## src/rtl/piso_pkg.sv

```systemverilog
// Shared definitions for the parallel-in/serial-out transmitter.
// Holds the FSM state encodings and the bit-counter width helper.
// Imported by piso_serializer.
package piso_pkg;

    // FSM state encodings
    localparam logic [0:0] IDLE  = 1'b0;
    localparam logic [0:0] SHIFT = 1'b1;

    // Counter width large enough for a frame of DATA_W data bits plus an
    // optional parity bit, so the same width works in both builds.
    function automatic int cnt_w(input int data_w);
        return $clog2(data_w + 2);
    endfunction

endpackage

```

## src/rtl/piso_bit_counter.sv

```systemverilog
// Beat counter for the serializer: enabled up-counter with synchronous clear-to-0.
// Latency: count updates on the clock after en_i/clr_i; tc_o is combinational from the count.
// Ports: clk_i, rst_i (sync, active-high), clr_i (load 0, wins over en_i), en_i,
//        cnt_o (current count), tc_o (cnt_o == FLEN-1).
module piso_bit_counter #(
    parameter int CNT_W = 4,
    parameter int FLEN  = 8
) (
    input  logic             clk_i,
    input  logic             rst_i,
    input  logic             clr_i,
    input  logic             en_i,
    output logic [CNT_W-1:0] cnt_o,
    output logic             tc_o
);

    logic [CNT_W-1:0] cnt_q;
    logic [CNT_W-1:0] cnt_d;

    always_comb begin
        cnt_d = cnt_q;
        if (clr_i) begin
            cnt_d = '0;
        end else if (en_i) begin
            cnt_d = cnt_q + 1'b1;
        end
    end

    always_ff @(posedge clk_i) begin
        if (rst_i) begin
            cnt_q <= '0;
        end else begin
            cnt_q <= cnt_d;
        end
    end

    assign cnt_o = cnt_q;
    assign tc_o  = (cnt_q == CNT_W'(FLEN - 1));

endmodule

```

## src/rtl/piso_serializer.sv

```systemverilog
// Parallel-in/serial-out transmitter: one DATA_W word per valid/ready accept, one bit per shift_en_i beat.
// Latency: first bit on ser_o the cycle after accept; frames run back-to-back with no gap.
// Backpressure: shift_en_i=0 holds the current bit; ready_o is high in IDLE or while the last bit is consumed.
// Ports: clk_i, rst_i (sync, active-high), data_i/valid_i/ready_o (word input),
//        shift_en_i (downstream beat enable), ser_o/ser_valid_o/first_o/last_o (serial output).
// Build option: define PISO_PARITY_EN to append an even-parity bit (^word) after the data bits.
module piso_serializer
    import piso_pkg::*;
#(
    parameter int DATA_W    = 8,
    parameter int MSB_FIRST = 1
) (
    input  logic              clk_i,
    input  logic              rst_i,
    input  logic [DATA_W-1:0] data_i,
    input  logic              valid_i,
    output logic              ready_o,
    input  logic              shift_en_i,
    output logic              ser_o,
    output logic              ser_valid_o,
    output logic              first_o,
    output logic              last_o
);

    localparam int CNT_W = cnt_w(DATA_W);
`ifdef PISO_PARITY_EN
    localparam int FLEN = DATA_W + 1;
`else
    localparam int FLEN = DATA_W;
`endif

    logic [0:0]        state_q;
    logic [0:0]        state_d;
    logic [DATA_W-1:0] shreg_q;
    logic [DATA_W-1:0] shreg_d;
    logic [CNT_W-1:0]  cnt;
    logic              tc;
    logic              in_shift;
    logic              beat;
    logic              frame_done;
    logic              accept;
    logic              data_bit;

    assign in_shift   = (state_q == SHIFT);
    assign beat       = in_shift & shift_en_i;
    assign frame_done = beat & tc;

    // Accepting while the last bit is consumed lets the next frame start on
    // the following cycle. Reset masks ready so nothing is taken during it.
    assign ready_o = ~rst_i & (~in_shift | frame_done);
    assign accept  = valid_i & ready_o;

    assign data_bit = (MSB_FIRST != 0) ? shreg_q[DATA_W-1] : shreg_q[0];

    always_comb begin
        state_d = state_q;
        shreg_d = shreg_q;
        if (accept) begin
            state_d = SHIFT;
            shreg_d = data_i;
        end else begin
            if (frame_done) begin
                state_d = IDLE;
            end
            if (beat) begin
                if (MSB_FIRST != 0) begin
                    shreg_d = {shreg_q[DATA_W-2:0], 1'b0};
                end else begin
                    shreg_d = {1'b0, shreg_q[DATA_W-1:1]};
                end
            end
        end
    end

    always_ff @(posedge clk_i) begin
        if (rst_i) begin
            state_q <= IDLE;
            shreg_q <= '0;
        end else begin
            state_q <= state_d;
            shreg_q <= shreg_d;
        end
    end

    // Restart at 0 on a new word or at the end of a frame, so IDLE always
    // sees a zero count.
    piso_bit_counter #(
        .CNT_W (CNT_W),
        .FLEN  (FLEN)
    ) u_cnt (
        .clk_i (clk_i),
        .rst_i (rst_i),
        .clr_i (accept | frame_done),
        .en_i  (beat),
        .cnt_o (cnt),
        .tc_o  (tc)
    );

`ifdef PISO_PARITY_EN
    logic parity_q;
    logic parity_d;

    always_comb begin
        parity_d = parity_q;
        if (accept) begin
            parity_d = ^data_i;
        end
    end

    always_ff @(posedge clk_i) begin
        if (rst_i) begin
            parity_q <= 1'b0;
        end else begin
            parity_q <= parity_d;
        end
    end

    // Once the data bits are exhausted the parity bit takes over the line.
    assign ser_o = in_shift & ((cnt == CNT_W'(DATA_W)) ? parity_q : data_bit);
`else
    assign ser_o = in_shift & data_bit;
`endif

    assign ser_valid_o = in_shift;
    assign first_o     = in_shift & (cnt == '0);
    assign last_o      = in_shift & tc;

endmodule
```

## config.mk

```make
export PLATFORM = ihp-sg13g2
export DESIGN_NAME = piso_serializer
export DESIGN_NICKNAME = d
export VERILOG_FILES = /design/src/rtl/piso_pkg.sv /design/src/rtl/piso_bit_counter.sv /design/src/rtl/piso_serializer.sv
export SDC_FILE = /design/constraint.sdc
export NUM_CORES = 1
export LEC_CHECK = 0
export ABC_CLOCK_PERIOD_IN_PS = 1100
export BUFFER_PORTS_ARGS = -buffer_cell sg13g2_buf_2
export CAP_MARGIN = 20
export CORE_UTILIZATION = 31
export DETAILED_ROUTE_END_ITERATION = 6
export SETUP_SLACK_MARGIN = 0.05
export SLEW_MARGIN = 20
export SYNTH_ARGS = -nofsm -noshare
export SYNTH_HDL_FRONTEND = slang
export SYNTH_SLANG_ARGS = --single-unit
```

## constraint.sdc

```tcl
create_clock -name clk_i -period 1.1 [get_ports clk_i]
set_input_delay 0.11 -clock clk_i [delete_from_list [all_inputs] [get_ports clk_i]]
set_output_delay 0.11 -clock clk_i [all_outputs]
set_load 0.02 [all_outputs]
```

* Word-level counts from Yosys, hierarchy flattened
Index checks and enable logic that the tools add are counted.
Cells by class: add/subtract/negate cells 1, muxes and demuxes 4, eq/ne operators 1, bitwise operators 11, reduce and logical (&&, ||, !) cells 4
Operator list (number):
- $mux 8 | 2
- $and 1x1->1 | 7
- $add 4x1->4 const B | 1
- $eq 4x3->1 const B | 1
- $logic_not 4->1 | 1
- $reduce_bool 2->1 | 2
- $mux 1 | 2
- $not 1->1 | 2
- $or 1x1->1 | 2
- $reduce_or 2->1 | 1
Word-level totals: bits in registers 13, bits of input ports 12, output and inout bits 5, logic and storage cells 24

* Logic depth before layout (Yosys ltp)
Gate-level depths: netlist (run 1).
depth after elaboration 7, mapped depth 5, gate-level depth less buffers 4

* By module
Synthesis (run 1) repeated with hierarchy kept, for this count alone.
Second synthesis, totals: cells, all modules 79, area total of the unflattened synthesis 1359.0 um^2
By module, submodules not included:
- piso_serializer | seq. area each 440.9 um^2, area each 1007.0 um^2, cells each 61, times used 1
- piso_bit_counter | seq. area each 196.0 um^2, area each 352.0 um^2, cells each 18, times used 1

* Least setup slack after synthesis (run 1)
OpenSTA, ideal clock, no wires.
path type reg2reg, start reg u_cnt.cnt_q[0], in the netlist u_cnt.cnt_o[0], end reg shreg_q[1], stages on the path, launching flop included 6, data required time 0.972 ns, period minus slack after synthesis 0.899 ns, slack 0.201 ns, buffers on the path 1, data arrival time 0.770 ns, path through dfrbpq_1 -> nand3_1 -> or3_1 -> buf_4 -> a21oi_1 -> nor3_2
On the way: longest elaborated chain between the ends 6
RTL lines:
- from (decl) | RTL line piso_bit_counter.sv:17 | logic [CNT_W-1:0] cnt_q;
- from (signal assigned) | RTL line piso_bit_counter.sv:33 | cnt_q <= cnt_d;
- $eq 4x3->1 * | RTL line piso_bit_counter.sv:38 | assign tc_o = (cnt_q == CNT_W'(FLEN - 1));
- $and 1x1->1 * | RTL line piso_serializer.sv:46 | assign frame_done = beat & tc;
- $or 1x1->1 * | RTL line piso_serializer.sv:50 | assign ready_o = ~rst_i & (~in_shift | frame_done);
- $and 1x1->1 * | RTL line piso_serializer.sv:50
- $and 1x1->1 * | RTL line piso_serializer.sv:51 | assign accept = valid_i & ready_o;
- $mux 8 / $reduce_bool 2->1 (equally long branches)
- to (signal assigned) | RTL line piso_serializer.sv:81 | shreg_q <= shreg_d;
- to (decl) | RTL line piso_serializer.sv:34 | logic [DATA_W-1:0] shreg_q;
Every way passes the cells marked *; elsewhere a longest branch is shown, timed or not. A chain may end at the register's enable or synchronous reset.

* Worst setup path in the final report (run 1)
start reg u_cnt.cnt_q[0], in the netlist u_cnt.cnt_o[0], end out ready_o
On the way: longest elaborated chain between the ends 4
RTL lines:
- $eq 4x3->1 | RTL line piso_bit_counter.sv:38
- $and 1x1->1 | RTL line piso_serializer.sv:46
- $or 1x1->1 | RTL line piso_serializer.sv:50
- $and 1x1->1 | RTL line piso_serializer.sv:50
- to (decl) | RTL line piso_serializer.sv:17 | output logic ready_o,
Every way passes these cells.

==> flow_summary.toml, run 1 <==
[worst_setup_path]
path_cells = "nand3_1 -> nor2_1 -> a21o_1 -> nor2b_1 -> buf_2"
rrSetupSlack_ps = 110
critPathCapture = "ready_o"
max_stage_delay_ps = 210
path_max_fanout = 3
critPathBufInv = 1
critPathLaunch = "u_cnt.cnt_o[0]"
crit_required_ps = 990
rr_worst_depth = 5
reg2reg_to = "shreg_q[2]"
slowest_stage = "dfrbpq_2"
start_kind = "flip-flop"
rr_startpoint = "u_cnt.cnt_o[0]"
crit_family = "simple AND/OR/NAND/NOR gates"
path_depth = 5
cp-end-kind = "primary output"
arrival_ps = 880
path_class = "flip-flop to primary output"

[grt]
grt_max_degree = 9
track_usage_pct = 3.55
grt_pass1_vias = 675
grt_pass1_wl_mm = 4.03
antenna_found_initial = 0
grt-ovfl-total = 0

[die]
die_h_um = 101
io_pins = 17
rows = 17
num_tap_cells = 0
die_w_um = 101
start_util_pct = 32.2
die-area_um2 = 10200
core_um2 = 4190

[placement]
dpl_cell_area_um2 = 1600
io_buffer_count = 16
place_hpwl_mm = 1.90
dp_slack_ps = 19.4
place_congestion = 0.477

[synth]
avgSynthCellArea_um2 = 17.5
synthTopCellsByArea = "dfrbpq_1 (47%), nor3_2 (9.7%), mux2_1 (9.4%)"
synth_area_um2 = 1350
netlist_instances = 77
post-synth-top-count-cell = "dfrbpq_1"
synth_seq_area_share_pct = 47.2
synthTopCellsByCount = "dfrbpq_1 (13), nor3_1 (11), a21oi_1 (9)"
synth-warning-count = 1
synth_top_area_share_pct = 47.2
synth_seq_cells = 13
synth_ff_type = "dfrbpq_1"
synth_cell_type_count = 22
yosys.area.top_type = "dfrbpq_1"

[clocking]
cts_max_path_buffers = 2
numClockSinks = 13
clk_latency_ps = 170
h-tree-depth = 1
cts_tree = "done"
cts_hold_buf = 0
clk_pin_slew_ps = 80
root_buffer = "buf_2"
cts_buffers = 3

[sta]
slew_headroom_pct = 90.3
worst_pin_slew_ps = 244
setup_slack_ps = 106
max_freq_mhz = 1010
skew_ps = 4.46
fin_crit_sh_pct = 90.3
final_max_slew_viol_count = 0
fin_crit_ps = 994
setup_viol = 0
finalHoldViolCount = 0
rsz0062_at_grt = "yes"
fin_tns_setup_ps = 0
fanout_violations = 0

[power]
p_per_area_nw_per_um2 = 559
leakage_nw = 162
peakVddDrop_mv = 3.63

[drt]
ant_nets = 0
wl_metal4_um = 32
wl_per_cell_um = 21.2
drtIter0Drc = 69
drt_wl_total_mm = 2.54
dr_wl_metal3_mm = 1.03
wl_metal2_mm = 1.48
drc = 0
via_per_inst = 5.37
firstDrtPassIters = 2
num_vias = 644

[finish]
synthToLayoutAreaGrowth_pct = 25.9
antennaDiodeCount = 0
design_area_um2 = 1700
drive_above_1_share_pct = 30.0
fill_cells = 270
nets = 133
final_core_util_pct = 40.5

[flow_run]
maxCapViolations = 0

[worst_hold_path]
holdCritPathClass = "input port to flip-flop"

[status]
status = "complete, no violations"
==> flip-flops by register name (all words and copies together), names as in the netlist <==
register     cells
ser_valid_o      1
shreg_q          8
u_cnt.cnt_o      4
==> power by group <==
part | switching (mW) | total [mW] | internal, mW
Combinational | 0.0614 | 0.117 | 0.0559
Clock | 0.101 | 0.158 | 0.0578
Sequential | 0.0105 | 0.675 | 0.665
Total | 0.172 | 0.951 | 0.778
==> layout make-up <==
class / instances / area [µm²] / area share, %
Clock buffer: 3 / 27.2 / 1.60
Clock inverter: 1 / 5.44 / 0.320
Inverter: 3 / 16.3 / 0.961
Tie cell: 13 / 94.3 / 5.55
Timing Repair Buffer: 31 / 259 / 15.3
Multi-Input combinational cell: 56 / 653 / 38.4
Sequential cell: 13 / 644 / 37.9
==> stage by stage <==
stage / std cells / hold WS (ps) / total power [mW]
after global placement: 108 / 290 / 0.798
after CTS: 113 / 103 / 0.948
after detailed placement: 108 / 294 / 0.800
after global routing: 120 / 91.8 / 0.993
after floorplan: 89 / 166 / 0.760
final: 120 / 111 / 0.951
==> layout by cell type (no fill, tap or decap), types with 2 or more instances in the layout <==
cell,instances
buf_2,22
tiehi,13
buf_1,12
nor3_1,11
a21oi_1,9
dfrbpq_1,9
nor3_2,8
mux2_1,7
inv_1,4
dfrbpq_2,4
nor2_1,3
nand2_1,3
xor2_1,3
nand3_1,2
nor4_1,2
nand4_1,2
==> cell families after synthesis <==
| family | synth area share [%] |
|---|---|
| simple gates | 28.0 |
| flops | 47.2 |
| compound gates | 7.66 |
| mux | 9.41 |
| buf+inv | 4.03 |
| xor+xnor | 3.23 |
| other cells | 0.538 |
==> timing repair <==
item                       4_1_cts  5_1_grt
pin swaps                        1        1
setup endpoints to repair        9       11
setup buffers                    1        7
resized for setup                1        5
==> how the worst min path moves through the flow <==
| stage | end | slack, ps | depth (start not counted) | from |
|---|---|---|---|---|
| floorplan | shreg_q[6] | 170 | 1 | rst_i |
| global placement | ser_valid_o | 290 | 2 | rst_i |
| CTS | shreg_q[4] | 100 | 3 | data_i[4] |
| global route | shreg_q[5] | 90 | 3 | data_i[5] |
| detailed placement | ser_valid_o | 290 | 2 | rst_i |
| finish | shreg_q[4] | 110 | 3 | data_i[4] |
==> metal layers <==
layer	global-route usage, %	part of all wire [%]	up-vias
Metal4	0	1.3	0
Metal1	-	-	358
Metal5	0	0	-
Metal2	9.78	58	274
Metal3	5.08	40	12
==> worst min-delay path, delay by kind of cell <==
| family | cells | cell delay (ps) |
|---|---|---|
| compound gates | 1 | 50 |
| simple gates | 1 | 40 |
| buf+inv | 1 | 60 |
No activity file was read; power rests on OpenSTA's default activity.
==> run 2: changes to the inputs <==
--- a/config.mk
+++ b/config.mk
@@ -5,7 +5,7 @@
 export SDC_FILE = /design/constraint.sdc
 export NUM_CORES = 1
 export LEC_CHECK = 0
-export ABC_CLOCK_PERIOD_IN_PS = 1100
+export ABC_CLOCK_PERIOD_IN_PS = 800
 export BUFFER_PORTS_ARGS = -buffer_cell sg13g2_buf_2
 export CAP_MARGIN = 20
 export CORE_UTILIZATION = 31
==> constraint.sdc (replaced) <==
create_clock -name clk_i -period 0.8 [get_ports clk_i]
set_input_delay 0 -clock clk_i [delete_from_list [all_inputs] [get_ports clk_i]]
set_output_delay 0 -clock clk_i [all_outputs]
set_load 0.02 [all_outputs]
==> flow_summary.toml, run 2 (synthesized netlist as in run 1, its figures left out) <==
[grt]
grt_max_degree = 9
grt_pass1_wl_mm = 4.49
grt_pass1_vias = 783
antenna_found_initial = 0
track_usage_pct = 3.86
grt-ovfl-total = 0

[drt]
firstDrtPassIters = 3
dr_wl_metal3_mm = 1.24
wl_metal2_mm = 1.47
drtIter0Drc = 54
drt_wl_total_mm = 2.73
ant_nets = 0
drc = 0
wl_per_cell_um = 19.8
via_per_inst = 5.11
wl_metal4_um = 16
num_vias = 705

[worst_hold_path]
worstHoldStart = "valid_i"
holdPathEnd = "ser_valid_o"
holdCritPathClass = "input port to flip-flop"
holdPathStages = 3

[sta]
fanout_violations = 0
rsz0062_at_grt = "yes"
final_max_slew_viol_count = 0
slew_headroom_pct = 87.7
fin_crit_sh_pct = 119
setup_viol = 12
hold_slack_ps = 51.7
setup_slack_ps = -153
fin_tns_setup_ps = -1240
skew_ps = 0.864
worst_pin_slew_ps = 309
fin_crit_ps = 953
finalHoldViolCount = 0
max_freq_mhz = 1050

[power]
peakVddDrop_mv = 5.85
leakage_nw = 143
power_mw = 1.38
p_per_area_nw_per_um2 = 660

[die]
die-area_um2 = 10200
die_h_um = 101
die_w_um = 101
num_tap_cells = 0
io_pins = 17
rows = 17
start_util_pct = 32.2
core_um2 = 4190

[placement]
dpl_cell_area_um2 = 1770
dp_slack_ps = -69.6
place_congestion = 0.475
io_buffer_count = 16
place_hpwl_mm = 2.02
dp_cells = 119

[flow_run]
maxCapViolations = 0

[finish]
synthToLayoutAreaGrowth_pct = 54.7
nets = 151
antennaDiodeCount = 0
fill_cells = 262
multi_input_area_um2 = 728
final_core_util_pct = 49.8
largest_reg_flops = 8
design_area_um2 = 2090
drive_above_1_share_pct = 39.9
final_common_cell = "buf_2"
final_cell_mix = "buf_2 (24), tiehi (13), buf_1 (12)"
seq_area_um2 = 642
largest_register = "shreg_q"
stdcell_count = 138

[worst_setup_path]
rrSetupSlack_ps = -120
crit_required_ps = 800
rr_startpoint = "u_cnt.cnt_o[2]"
path_max_fanout = 2
rr_worst_depth = 6
path_class = "flip-flop to primary output"
start_kind = "flip-flop"
reg2reg_to = "shreg_q[5]"
arrival_ps = 950
cp-end-kind = "primary output"

[clocking]
cts_buffers = 3
numClockSinks = 13
root_buffer = "buf_2"
clk_pin_slew_ps = 80
clk_latency_ps = 170
cts_max_path_buffers = 2
cts_tree = "done"
h-tree-depth = 1

[status]
violations = "negative setup slack"
status = "complete, but fails checks"
==> run 2: cell types whose count changed in the layout (fill, tap and decap cells not counted), sizes merged <==
cell	before	now
buf	34	41
dlygate4sd3	0	11
==> run 2: layer usage <==
metal   vias up  track usage, %  part of all wire, %
Metal5        -               0                    0
Metal4        0               0                 0.59
Metal1      394               -                    -
Metal3        4            6.57                   46
Metal2      307            9.22                   54
==> run 2: worst max-delay path by stage <==
stage	startpoint	end	slack, ps	cells past startpoint
2_1_floorplan	u_cnt.cnt_o[0]	shreg_q[6]	-60	5
6_report	u_cnt.cnt_o[2]	ready_o	-150	6
5_1_grt	u_cnt.cnt_o[2]	ready_o	-240	6
3_5_place_dp	ser_valid_o	shreg_q[4]	-70	5
3_3_place_gp	ser_valid_o	shreg_q[4]	-50	5
4_1_cts	u_cnt.cnt_o[1]	ready_o	-160	6
==> run 2: area by class of cell <==
cell class                 count  area share (%)
multi-input combinational     56            34.8
tie                           13            4.52
inverter                       3           0.782
clock inverter                 1           0.261
sequential                    13            30.8
clock buffer                   3            1.30
timing repair buffer          49            27.5
==> run 2: repair_timing <==
item                       CTS  global route
setup buffers                7             2
setup endpoints to repair   15            17
gates resized for setup      4             8
hold endpoints to repair    10             0
hold buffers                11             0
pin swaps                    5             4
==> run 2: power by group <==
group | total [mW] | switching [mW] | internal, mW
sequential | 0.926 | 0.0119 | 0.914
clock | 0.216 | 0.136 | 0.0794
combinational | 0.236 | 0.103 | 0.132
==> run 2: critical path: stages, from the launching register on <==
cell,delay (ps)
dfrbpq_1,200
nand3_1,110
buf_2,110
nor2_2,40
a21o_1,110
nor2b_2,120
buf_8,90
